**config.mk**
```make
export PLATFORM = ihp-sg13g2
export DESIGN_NAME = alu64_reg_flat
export DESIGN_NICKNAME = d
export VERILOG_FILES = /design/src/rtl/alu_pkg.sv /design/src/rtl/alu64_reg_if.sv /design/src/rtl/alu_bit_slice.sv /design/src/rtl/alu64_reg.sv /design/src/flat_wrapper.sv
export SDC_FILE = /design/constraint.sdc
export NUM_CORES = 1
export LEC_CHECK = 0
export ABC_AREA = 1
export BUFFER_PORTS_ARGS = -buffer_cell sg13g2_buf_4
export CAP_MARGIN = 10
export CORE_MARGIN = 20
export CORE_UTILIZATION = 25
export DETAILED_ROUTE_END_ITERATION = 10
export PLACE_DENSITY = 0.52
export REMOVE_ABC_BUFFERS = 1
export SLEW_MARGIN = 20
export SYNTH_ARGS = -nofsm -noshare
export SYNTH_HDL_FRONTEND = slang
export SYNTH_SLANG_ARGS = --single-unit
```
**constraint.sdc**
```tcl
create_clock -name clk -period 11.7 [get_ports clk]
set_input_delay 1.755 -clock clk [delete_from_list [all_inputs] [get_ports clk]]
set_output_delay 1.755 -clock clk [all_outputs]
set_load 0.01 [all_outputs]
```
**src/rtl/alu_pkg.sv**
```systemverilog
// Shared definitions for the 64-bit registered ALU: opcode encoding and datapath width.
package alu_pkg;

  localparam int ALU_WIDTH = 64;

  // Opcodes 001 and 111 are reserved and produce a zero result.
  typedef enum logic [2:0] {
    ALU_PASS_B = 3'b000,
    ALU_ADD    = 3'b010,
    ALU_SUB    = 3'b011,
    ALU_AND    = 3'b100,
    ALU_OR     = 3'b101,
    ALU_XOR    = 3'b110
  } alu_op_e;

endpackage

```
**src/rtl/alu64_reg_if.sv**
```systemverilog
// Operand/result bundle between the issue logic (master) and the execute-stage ALU (slave).
interface alu64_reg_if;
  import alu_pkg::*;

  logic [ALU_WIDTH-1:0] A;
  logic [ALU_WIDTH-1:0] B;
  logic [2:0]           control;
  logic                 in_valid;
  logic                 out_valid;
  logic [ALU_WIDTH-1:0] ALU_outputBus;
  logic                 carry_out;
  logic                 negative;
  logic                 overflow;
  logic                 zero;

  modport master (
    output A, B, control, in_valid,
    input  out_valid, ALU_outputBus, carry_out, negative, overflow, zero
  );

  modport slave (
    input  A, B, control, in_valid,
    output out_valid, ALU_outputBus, carry_out, negative, overflow, zero
  );

endinterface

```
**src/rtl/alu_bit_slice.sv**
```systemverilog
// One bit of the ALU: conditional B inversion into a full adder, plus the per-bit op mux.
module alu_bit_slice
  import alu_pkg::*;
(
  input  logic       a,
  input  logic       b,
  input  logic       cin,
  input  logic [2:0] sel,
  output logic       cout,
  output logic       result
);

  logic b_eff;
  logic sum;

  // The adder always runs (B inverted on odd opcodes) so the flags exist for every op.
  assign b_eff = b ^ sel[0];
  assign sum   = a ^ b_eff ^ cin;
  assign cout  = (a & b_eff) | (a & cin) | (b_eff & cin);

  always_comb begin
    result = 1'b0;
    case (sel)
      ALU_PASS_B: result = b;
      ALU_ADD:    result = sum;
      ALU_SUB:    result = sum;
      ALU_AND:    result = a & b;
      ALU_OR:     result = a | b;
      ALU_XOR:    result = a ^ b;
      default:    result = 1'b0;
    endcase
  end

endmodule

```
**src/rtl/alu64_reg.sv**
```systemverilog
// 64-bit ripple-carry ALU with condition flags and a single registered output stage.
module alu64_reg
  import alu_pkg::*;
(
  input  logic        clk,
  input  logic        reset,
  alu64_reg_if.slave  bus
);

  logic [ALU_WIDTH:0]   carry;
  logic [ALU_WIDTH-1:0] result_next;
  logic [15:0]          nor_level;
  logic [3:0]           and_level;
  logic                 zero_next;
  logic                 overflow_next;

  assign carry[0] = bus.control[0];

  for (genvar i = 0; i < ALU_WIDTH; i++) begin : g_slice
    alu_bit_slice u_slice (
      .a      (bus.A[i]),
      .b      (bus.B[i]),
      .cin    (carry[i]),
      .sel    (bus.control),
      .cout   (carry[i+1]),
      .result (result_next[i])
    );
  end

  // Zero detect as a shallow tree: 16 nibble NORs, four 4-input ANDs, one final AND.
  for (genvar g = 0; g < 16; g++) begin : g_nor4
    assign nor_level[g] = ~|result_next[4*g +: 4];
  end

  for (genvar h = 0; h < 4; h++) begin : g_and4
    assign and_level[h] = &nor_level[4*h +: 4];
  end

  assign zero_next     = &and_level;
  assign overflow_next = carry[ALU_WIDTH] ^ carry[ALU_WIDTH-1];

  // Result and flags load only on valid cycles; out_valid simply follows in_valid.
  always_ff @(posedge clk) begin
    if (reset) begin
      bus.out_valid     <= 1'b0;
      bus.ALU_outputBus <= '0;
      bus.carry_out     <= 1'b0;
      bus.negative      <= 1'b0;
      bus.overflow      <= 1'b0;
      bus.zero          <= 1'b0;
    end else begin
      bus.out_valid <= bus.in_valid;
      if (bus.in_valid) begin
        bus.ALU_outputBus <= result_next;
        bus.carry_out     <= carry[ALU_WIDTH];
        bus.negative      <= result_next[ALU_WIDTH-1];
        bus.overflow      <= overflow_next;
        bus.zero          <= zero_next;
      end
    end
  end

endmodule

```
**src/flat_wrapper.sv**
```systemverilog
// flat-port wrapper written by rule: the top's interface ports become plain ports
module alu64_reg_flat import alu_pkg::*;
  (clk, reset, bus_A, bus_B, bus_control, bus_in_valid, bus_out_valid, bus_ALU_outputBus, bus_carry_out, bus_negative, bus_overflow, bus_zero);
  alu64_reg_if bus_i ();
  input  logic clk;
  input  logic reset;
  input wire logic [$bits(bus_i.A)-1:0] bus_A;
  input wire logic [$bits(bus_i.B)-1:0] bus_B;
  input wire logic [$bits(bus_i.control)-1:0] bus_control;
  input wire logic [$bits(bus_i.in_valid)-1:0] bus_in_valid;
  output wire logic [$bits(bus_i.out_valid)-1:0] bus_out_valid;
  output wire logic [$bits(bus_i.ALU_outputBus)-1:0] bus_ALU_outputBus;
  output wire logic [$bits(bus_i.carry_out)-1:0] bus_carry_out;
  output wire logic [$bits(bus_i.negative)-1:0] bus_negative;
  output wire logic [$bits(bus_i.overflow)-1:0] bus_overflow;
  output wire logic [$bits(bus_i.zero)-1:0] bus_zero;
  assign bus_i.A = bus_A;
  assign bus_i.B = bus_B;
  assign bus_i.control = bus_control;
  assign bus_i.in_valid = bus_in_valid;
  assign bus_out_valid = bus_i.out_valid;
  assign bus_ALU_outputBus = bus_i.ALU_outputBus;
  assign bus_carry_out = bus_i.carry_out;
  assign bus_negative = bus_i.negative;
  assign bus_overflow = bus_i.overflow;
  assign bus_zero = bus_i.zero;
  alu64_reg u_core (.clk(clk), .reset(reset), .bus(bus_i));
endmodule
```
# Word level (Yosys, flattened, before mapping)
# Cells that the tools add are included.
# classes
n_eq_ne	5
muxes	64
bitwise	705
n_reduce_logical	35
# op_table
op	n
case mux 1 bit (5 select lines)	64
XOR 1 bit	257
AND 1 bit	256
bitwise OR 1 bit	192
OR reduction 4 bit	16
logical NOT 1 bit	16
AND reduction 16 bit	1
== test 3 bit (second input constant)	3
== test 3 x 2 -> 1 bit (second input constant)	2
logical NOT 3 bit	1
OR reduction 2 bit	1
# word_totals
regBits	69
output_inout_bits	69

# Depth between registers and ports, before layout
# Gate-level depths: netlist of run 1.
# depth
ltp_word	195
ltp_mapped	72

# Modules after synthesis
# A second synthesis of run 1 with hierarchy kept.
# unflattened
cells_unflattened	1886
hier_area_um2	19002.2
# by_module_without_submodules
module	instances	cells_per_inst	area_per_inst_um2	seq_area_each_um2
alu_bit_slice	64	24	208.7	0.0
alu64_reg	1	350	5648.2	3331.2

# Worst setup path before layout of run 1
# No wires, ideal clock.
# synth_timing
path_kind	input-to-reg
from	in bus_control[0]
to	reg, netlist name u_core.bus.zero
arrival_ns	7.628
setup_slack_ns	3.946
path_stages	71
n_path_buf	1
cell_sequence	buf_16 xnor2_1 nand2_1 nand2_2 nand3_1 nand3_1 nand3_1 nand3_1 nand3_1 nand3_1 nand3_1 nand3_1 nand3_1 nand3_1 nand3_1 nand3_1 nand3_1 nand3_1 [... 35 more ...] nand2_1 nand2_1 a22oi_1 nand3b_1 nand2_1 nor2_1 nand3_1 nor2_1 nand3_1 nor2_1 nand3_1 nor2_1 nand3_1 nor2_1 nor2b_1 nor2b_2 nand3_1 a21oi_1
# synth_between
elab_chain_len	195
word_cells_on_any_way	611
# synth_rtl
element	line	text
from (decl)	flat_wrapper.sv:9	input wire logic [$bits(bus_i.control)-1:0] bus_control;
XOR 1 bit	alu_bit_slice.sv:17	assign b_eff = b ^ sel[0];
AND 1 bit	alu_bit_slice.sv:19	assign cout = (a & b_eff) | (a & cin) | (b_eff & cin);
bitwise OR 1 bit (2 in series)	alu_bit_slice.sv:19	
AND 1 bit	alu_bit_slice.sv:19	
bitwise OR 1 bit (2 in series)	alu_bit_slice.sv:19	
AND 1 bit	alu_bit_slice.sv:19	
bitwise OR 1 bit (2 in series)	alu_bit_slice.sv:19	
AND 1 bit	alu_bit_slice.sv:19	
[... 174 more ...]	-	
bitwise OR 1 bit (2 in series)	alu_bit_slice.sv:19	
AND 1 bit	alu_bit_slice.sv:19	
bitwise OR 1 bit (2 in series)	alu_bit_slice.sv:19	
XOR 1 bit	alu_bit_slice.sv:18	assign sum = a ^ b_eff ^ cin;
case mux 1 bit (5 select lines)	alu_bit_slice.sv:23	case (sel)
OR reduction 4 bit	alu64_reg.sv:32	assign nor_level[g] = ~|result_next[4*g +: 4];
logical NOT 1 bit	alu64_reg.sv:32	
AND reduction 16 bit *	alu64_reg.sv:39	assign zero_next = &and_level;
# Every way passes the cells marked *; elsewhere a longest branch is shown, timed or not.
# A chain may end at the register's enable or synchronous reset.

# Worst setup path after layout of run 1
# layout_timing
from	in bus_control[0]
to	reg, netlist name u_core.bus.zero
# layout_between
elab_chain_len	195
word_cells_on_any_way	611
# layout_rtl
element	line
XOR 1 bit	alu_bit_slice.sv:17
AND 1 bit	alu_bit_slice.sv:19
bitwise OR 1 bit (2 in series)	alu_bit_slice.sv:19
AND 1 bit	alu_bit_slice.sv:19
bitwise OR 1 bit (2 in series)	alu_bit_slice.sv:19
AND 1 bit	alu_bit_slice.sv:19
bitwise OR 1 bit (2 in series)	alu_bit_slice.sv:19
AND 1 bit	alu_bit_slice.sv:19
[... 174 more ...]	-
bitwise OR 1 bit (2 in series)	alu_bit_slice.sv:19
AND 1 bit	alu_bit_slice.sv:19
bitwise OR 1 bit (2 in series)	alu_bit_slice.sv:19
XOR 1 bit	alu_bit_slice.sv:18
case mux 1 bit (5 select lines)	alu_bit_slice.sv:23
OR reduction 4 bit	alu64_reg.sv:32
logical NOT 1 bit	alu64_reg.sv:32
AND reduction 16 bit *	alu64_reg.sv:39
# Marked as above.

==> flow_summary.ini, run 1 <==
[outcome]
status = finished, violations left
violations = max-fanout violations

[cts]
clock-sinks = 68
clk_latency_ps = 310
clockBufferDepth = 2
post-cts-setup-buffers = 0
cts_buffers = 17
path_clk_slew_ps = 30
htree_num_levels = 4
cts-resized-gates = 0
tritoncts = built
clockRootBuffer = buf_8
postCtsHoldBufs = 0

[drt]
wl_metal4_um = 562
via_per_inst = 5.47
drt-metal2-wl_um = 24200
wl_metal3_um = 21900
detail-route-antenna-nets = 0
firstDrtPassIters = 4
routedWlPerCell_um = 25.2
vias = 10100
drtIter0Drc = 442
wl_um = 46700
remaining_drc_errors = 0

[worst_setup_path]
path_common_cell = nand3_1
cp_max_fo = 8
timing_worst_setup_path_type = input pin to flop
cp_slowest_cell = buf_1
crit_required_ps = 11880
r2r_cells = 2
r2r_setup_slack_ps = 11140
r2r-start = u_core.bus.ALU_outputBus[47]
cp.arrival_ps = 9120
crit_path_max_incr_delay_ps = 260
end_kind = flop
r2r_end = u_core.bus.ALU_outputBus[47]
cp-start-kind = input pin

[hold_path]
hold_depth = 2
hold_start = u_core.bus.carry_out
hold_path_end = u_core.bus.carry_out
hold_class = flop to flop

[die]
io_pins = 203
start_util_pct = 25.7
dieArea_um2 = 83000
die_y_um = 288
rows = 64
core_area_um2 = 59900
die_w_um = 288
nWellTaps = 0

[cells_and_area]
fillCellCount = 4181
drive_above_1_share_pct = 12.3
diodes = 0
seq_area_um2 = 3330
layout_commonest_cell = nand2_1
mostFrequentLayoutCells = nand2_1, inv_1, buf_4, nand3_1, nor2_1
postLayoutCoreUtil_pct = 33.0
final_nets = 1979
final_cell_area_um2 = 19700
multiInputGateArea_um2 = 10000
areaGrowthSynthToFinish_pct = 28.2

[yosys]
synth_top_area_share_pct = 21.6
synth.avg_cell_area_um2 = 10.0
yosysSeqAreaShare_pct = 21.6
syn_inst = 1535
yosysWarnings = 1
synth_seq_cells = 68
yosysTopAreaCell = dfrbpq_1
synth_cell_types = 27
synth_area_um2 = 15400
synth.area.top_cells = dfrbpq_1, nand2_1, nand3_1

[sta]
grt_setup_unrepaired = false
setup_viol = 0
fmaxAchievable_ghz = 0.112
worst-slew-pin-transition_ps = 422
worst_slack_ps = 2760
setup_tns_ps = 0
drv_fanout = 1
fin_skew_ps = 0
finalHoldViolations = 0
period_minus_slack_ps = 8940
finalMaxSlewViolations = 0
period_share_pct = 76.4
relSlewSlack_pct = 83.2

[power]
irDropWorstVdd_uv = 1410
leakage_nw = 2590
cellPowerDensity_nw_per_um2 = 45.9

[job]
maxCapViolations = 0

[global_routing]
antenna_found_initial = 0
grt_pass1_wl_um = 70200
grt_remaining_overflow = 0
track_usage_pct = 7.35
grt_max_degree = 17
grt_pass1_vias = 10200

[placement]
gp_congestion = 0.560
pre_cts_ws_ps = 2450
hpwlAfterDp_um = 39700
place.port_buffers = 202
postPlaceCellArea_um2 = 18900
-- stage by stage --
stage / cells / hold WS, ps / power, mW
2_1_floorplan: 1540 / 303 / 0.495
3_3_place_gp: 1826 / 304 / 0.596
3_5_place_dp: 1826 / 308 / 0.600
4_1_cts: 1855 / 317 / 0.919
5_1_grt: 1855 / 328 / 0.961
6_report: 1855 / 309 / 0.906
-- power by group --
group | switching (mW) | total (mW) | internal (mW)
clock | 0.0995 | 0.310 | 0.208
combinational | 0.147 | 0.254 | 0.107
sequential | 0.00688 | 0.342 | 0.335
total | 0.254 | 0.906 | 0.650
-- registers in the layout (all words and copies together), names as in the netlist --
register / flops
u_core.bus.carry_out: 1
u_core.bus.zero: 1
u_core.bus.negative: 1
u_core.bus.out_valid: 1
u_core.bus.overflow: 1
u_core.bus.ALU_outputBus: 63
-- synth_stat cells, drive strengths merged --
| cell type | number |
|---|---|
| nand2b | 17 |
| nor2 | 174 |
| or2 | 1 |
| a22oi | 60 |
| nand3 | 176 |
| nand4 | 15 |
| a21oi | 95 |
| nand2 | 310 |
| inv | 285 |
| xor2 | 1 |
| xnor2 | 71 |
| and2 | 2 |
| nand3b | 20 |
| nor3 | 1 |
| and4 | 1 |
| dfrbpq | 68 |
| buf | 62 |
| a221oi | 1 |
| nor4 | 8 |
| a21o | 22 |
| tiehi | 1 |
| o21ai | 139 |
| nor2b | 5 |
-- worst max path at each step --
| stage | start | endpoint | slack (ps) |
|---|---|---|---|
| floorplan | bus_control[0] | u_core.bus.zero | 3980 |
| global placement | bus_control[0] | u_core.bus.zero | 2680 |
| detailed placement | bus_control[0] | u_core.bus.zero | 2450 |
| CTS | bus_control[0] | u_core.bus.zero | 2780 |
| global route | bus_control[0] | u_core.bus.zero | 1680 |
| finish | bus_control[0] | u_core.bus.zero | 2760 |
-- final cells by class --
class	instances	share of cell area, %
multi-input cells	1119	50.7
repair buffers	286	17.9
flip-flops and latches	68	16.9
inverters	285	7.86
clock buffers	17	3.80
tie cells	68	2.50
clock inverters	12	0.331
-- cell families (layout without fill, tap and decap cells) --
| kind of cell | count (synthesis) | count (layout) | synth area share (%) |
|---|---|---|---|
| buffers and inverters | 347 | 600 | 13.3 |
| XOR/XNOR | 72 | 72 | 6.79 |
| flip-flops | 68 | 68 | 21.6 |
| other | 1 | 68 | 0.0471 |
| AO/OA/AOI/OAI | 317 | 317 | 19.9 |
| AND/OR/NAND/NOR | 730 | 730 | 38.3 |
-- worst max-delay path, delay by kind of cell --
family | cells | cell delay [ps]
xor+xnor | 1 | 160
compound gates | 2 | 150
simple gates | 64 | 6640
buf+inv | 3 | 410
-- metal layers --
layer	GRT usage (%)	share of wire (%)
Metal5	0	0
Metal4	0.0564	1.2
Metal3	12.7	47
Metal2	17.1	52
Note: power is estimated with default switching activity, not from simulation.
==> run 2, diff against run 1 <==
clock period = 8.4 ns   (was 11.7 ns; I/O delays follow)
==> run 2 against run 1 <==
  * The flow still finishes with violations (max-fanout violations)
  * Sequential share of layout area is 0.51 points lower
  * Via count is 4.8% higher
  * Clock power is 41% higher
  * Routed wire length is 3.9% higher
  * Highest routed layer unchanged
==> flow_summary.ini, run 2 (same netlist as run 1, synthesis figures left out) <==
[outcome]
status = finished, violations left
violations = max-fanout violations

[die]
core_area_um2 = 59900
die_w_um = 288
start_util_pct = 25.7
dieArea_um2 = 83000
rows = 64
nWellTaps = 0
die_y_um = 288
io_pins = 203

[cts]
path_clk_slew_ps = 30
htree_num_levels = 4
clockRootBuffer = buf_8
cts_buffers = 17
clock-sinks = 68
clk_latency_ps = 300
tritoncts = built
clockBufferDepth = 2

[cells_and_area]
largest_reg_flops = 63
mostFrequentLayoutCells = nand2_1, inv_1, buf_4, nand3_1, nor2_1
drive_above_1_share_pct = 12.9
areaGrowthSynthToFinish_pct = 32.2
fillCellCount = 4220
regMostFlops = u_core.bus.ALU_outputBus
final_cell_area_um2 = 20400
seq_area_um2 = 3330
multiInputGateArea_um2 = 10100
layout_commonest_cell = nand2_1
diodes = 0
final_nets = 2047

[global_routing]
grt_pass1_vias = 10200
grt_remaining_overflow = 0
grt_max_degree = 17
track_usage_pct = 7.47
grt_pass1_wl_um = 71300
antenna_found_initial = 0

[worst_setup_path]
cp_slowest_cell = nand3_1
end_kind = flop
cp_max_fo = 6
cp.arrival_ps = 8430
cp-start-kind = input pin
crit_path_max_incr_delay_ps = 190
timing_worst_setup_path_type = input pin to flop
path_common_cell = nand3_1
setup.worst_path.start = bus_control[0]
r2r_cells = 2
crit_required_ps = 8580
r2r-start = u_core.bus.ALU_outputBus[47]

[drt]
detail-route-antenna-nets = 0
remaining_drc_errors = 0
vias = 10600
wl_metal4_um = 1250
via_per_inst = 5.53
drtIter0Drc = 496
wl_metal3_um = 22700
firstDrtPassIters = 4
wl_um = 48500
drt-metal2-wl_um = 24600
routedWlPerCell_um = 25.2

[placement]
pre_cts_ws_ps = -144
place.port_buffers = 202
hpwlAfterDp_um = 40200
gp_congestion = 0.560
postPlaceCellArea_um2 = 18900

[sta]
finalHoldViolations = 0
period_share_pct = 98.3
relSlewSlack_pct = 78.5
drv_fanout = 1
worst-slew-pin-transition_ps = 540
worst_hold_slack_ps = 307
setup_tns_ps = 0
setup_viol = 0
finalMaxSlewViolations = 0
fmaxAchievable_ghz = 0.121
period_minus_slack_ps = 8250
worst_slack_ps = 147
fin_skew_ps = 0
grt_setup_unrepaired = true

[power]
cellPowerDensity_nw_per_um2 = 63.7
irDropWorstVdd_uv = 1300
finalPower_mw = 1.30
leakage_nw = 2540

[hold_path]
hold_class = flop to flop
hold_start = u_core.bus.overflow
hold_depth = 2

[job]
maxCapViolations = 0
run 2: changes by cell type in the layout (fill, tap and decap cells not counted), moves of 2 or more:
cell / change
a21oi_1: -2
a21oi_2: +2
buf_1: +66
buf_2: +2
buf_4: -2
nand2_1: -6
nand2_2: +6
nor2_1: -7
nor2_2: +7
run 2: cell type report:
type | instances | area share [%]
Sequential cell | 68 | 16.4
Timing Repair Buffer | 354 | 20.0
Inverter | 285 | 7.63
Clock buffer | 17 | 3.68
Clock inverter | 12 | 0.321
Multi-Input combinational cell | 1119 | 49.5
Tie cell | 68 | 2.42
run 2: routing by layer:
layer | up-vias | share of wire (%) | global-route usage [%]
Metal1 | 5690 | - | -
Metal2 | 4733 | 51 | 17.2
Metal3 | 212 | 47 | 12.9
Metal4 | 0 | 2.6 | 0.113
Metal5 | - | 0 | 0
run 2: path summary, 6_finish.rpt:
check | end | slack [ps]
worst min register to register | u_core.bus.overflow | 310
worst max-delay path | u_core.bus.zero | 150
worst max register to register | u_core.bus.ALU_outputBus[47] | 7840
worst min-delay path | u_core.bus.overflow | 310
run 2: timing repair:
action | 4_1_cts | 5_1_grt
setup buffers | 0 | 67
gates resized for setup | 0 | 21
hold buffers | 0 | 0
endpoints found under the setup margin | 0 | 14
run 2: critical path, delay by kind of cell:
family          cells  cell delay, ps
simple gates       65            6680
xor+xnor            2             180
compound gates      2             150
buf+inv             2             140
run 2: stage by stage:
| stage | cells | util, % |
|---|---|---|
| 3_3_place_gp | 1827 | 31.6 |
| 3_5_place_dp | 1827 | 31.6 |
| 4_1_cts | 1856 | 33.0 |
| 2_1_floorplan | 1540 | - |
| 6_report | 1923 | 34.0 |
| 5_1_grt | 1923 | 34.0 |
run 2: report_power, final:
part / internal [mW] / switching (mW)
sequential: 0.467 / 0.00957
clock: 0.290 / 0.144
combinational: 0.165 / 0.218
total: 0.922 / 0.371
==> run 3, diff against run 2 <==
CORE_ASPECT_RATIO = 1.2   (was unset)
CORE_MARGIN = unset   (was 20)
==> run 3 against run 2 <==
  * The run ends with max-fanout violations, negative setup slack unresolved
  * Clock power about the same
  * Cell count hardly changed
  * Clock skew is the same
  * Global-route usage increased by 0.20 points
  * Design area fell by 0.15%
  * Register-to-register slack improved by 70 ps
  * Sequential cell count is the same
  * Die area decreased by 3.4%
==> flow_summary.ini, run 3 (same netlist as run 1, synthesis figures left out) <==
[outcome]
status = finished, violations left
violations = max-fanout violations, negative setup slack

[sta]
drv_fanout = 1
worst_slack_ps = -176
grt_setup_unrepaired = true
period_minus_slack_ps = 8580
fmaxAchievable_ghz = 0.117
relSlewSlack_pct = 79.7
worst-slew-pin-transition_ps = 509
setup_viol = 3
finalHoldViolations = 0
finalMaxSlewViolations = 0
period_share_pct = 102
fin_skew_ps = 0

[hold_path]
hold_class = flop to flop
hold_start = u_core.bus.overflow

[die]
rows = 71
io_pins = 203
dieArea_um2 = 80200
core_area_um2 = 60700
start_util_pct = 25.4
die_w_um = 262
nWellTaps = 0
die_y_um = 307

[worst_setup_path]
path_delay_family = simple AND/OR/NAND/NOR gates
cp_slowest_cell = nor4_1
path_common_cell = buf_1
cp-start-kind = input pin
path_buf_inv = 29
timing_worst_setup_path_type = input pin to flop
cp.arrival_ps = 8760
crit_path_max_incr_delay_ps = 450
end_kind = flop
r2r-start = u_core.bus.ALU_outputBus[51]
crit_required_ps = 8580
setup.worst_path.start = bus_B[1]
cp_max_fo = 3

[job]
maxCapViolations = 0

[cells_and_area]
drive_above_1_share_pct = 12.5
areaGrowthSynthToFinish_pct = 32.0
regMostFlops = u_core.bus.ALU_outputBus
diodes = 0
postLayoutCoreUtil_pct = 33.5
largest_reg_flops = 63
finalNonFillerCells = 1924
layout_commonest_cell = nand2_1
mostFrequentLayoutCells = nand2_1, inv_1, buf_4, nand3_1, nor2_1
final_nets = 2048

[cts]
clockRootBuffer = buf_8
postCtsHoldBufs = 0
tritoncts = built
htree_num_levels = 4
cts_buffers = 17
path_clk_slew_ps = 30
clockBufferDepth = 2
clk_latency_ps = 310
clock-sinks = 68

[placement]
gp_congestion = 0.518
place.port_buffers = 202
place_inst = 1826
hpwlAfterDp_um = 39200

[drt]
vias = 10600
detail-route-antenna-nets = 0
via_per_inst = 5.53
firstDrtPassIters = 4
routedWlPerCell_um = 24.8
remaining_drc_errors = 0
drtIter0Drc = 513
wl_um = 47800

[power]
irDropWorstVdd_uv = 5140
leakage_nw = 2600
cellPowerDensity_nw_per_um2 = 63.4

[global_routing]
grt_max_degree = 17
grt_pass1_wl_um = 70000
grt_remaining_overflow = 0
track_usage_pct = 7.67
antenna_found_initial = 0
grt_pass1_vias = 10100
run 3: tightest hold or removal path: stages, from the launching register on:
cell and delay, ps:
dfrbpq_1 170, nand2_1 40, a21oi_1 50
run 3: per-stage QoR:
step	setup WS (ps)	total power [mW]	hold slack, ps	setup TNS, ps	instance area (um2)
2_1_floorplan	1180	0.690	303	0	15400
3_3_place_gp	-39.5	0.830	310	-39.5	18900
3_5_place_dp	-202	0.835	304	-542	18900
5_1_grt	-777	1.36	334	-5850	20300
6_report	-176	1.29	306	-234	20300
4_1_cts	121	1.28	312	0	19700
run 3: power breakdown:
group,internal [mW],switching (mW)
combinational,0.162,0.214
clock,0.290,0.144
sequential,0.467,0.00936
run 3: cell type report:
cell class / count / area [um2]
tie cells: 68 / 494
multi-input cells: 1119 / 10100
clock inverters: 12 / 65.3
clock buffers: 17 / 749
repair buffers: 355 / 4070
inverters: 285 / 1550
flip-flops and latches: 68 / 3330
fillers: 4251 / 40400
run 3: routing by layer:
metal   wire (um)  track usage [%]  up-vias
Metal2      24600             18.7     4706
Metal5          0                0        -
Metal1          -                -     5687
Metal3      21500             12.6      248
Metal4       1640           0.0270        0
run 3: timing repair:
item / in CTS / in global routing
setup buffers: 0 / 69
setup endpoints to repair: 0 / 13
resized for setup: 0 / 15
run 3: path summary, 6_finish.rpt:
path                                                      to  depth (start not counted)  slack, ps
worst max-delay path                         u_core.bus.zero                         66       -180
worst min-delay path                     u_core.bus.overflow                          2        310
worst max register to register  u_core.bus.ALU_outputBus[51]                          2       7910
worst min register to register           u_core.bus.overflow                          2        310
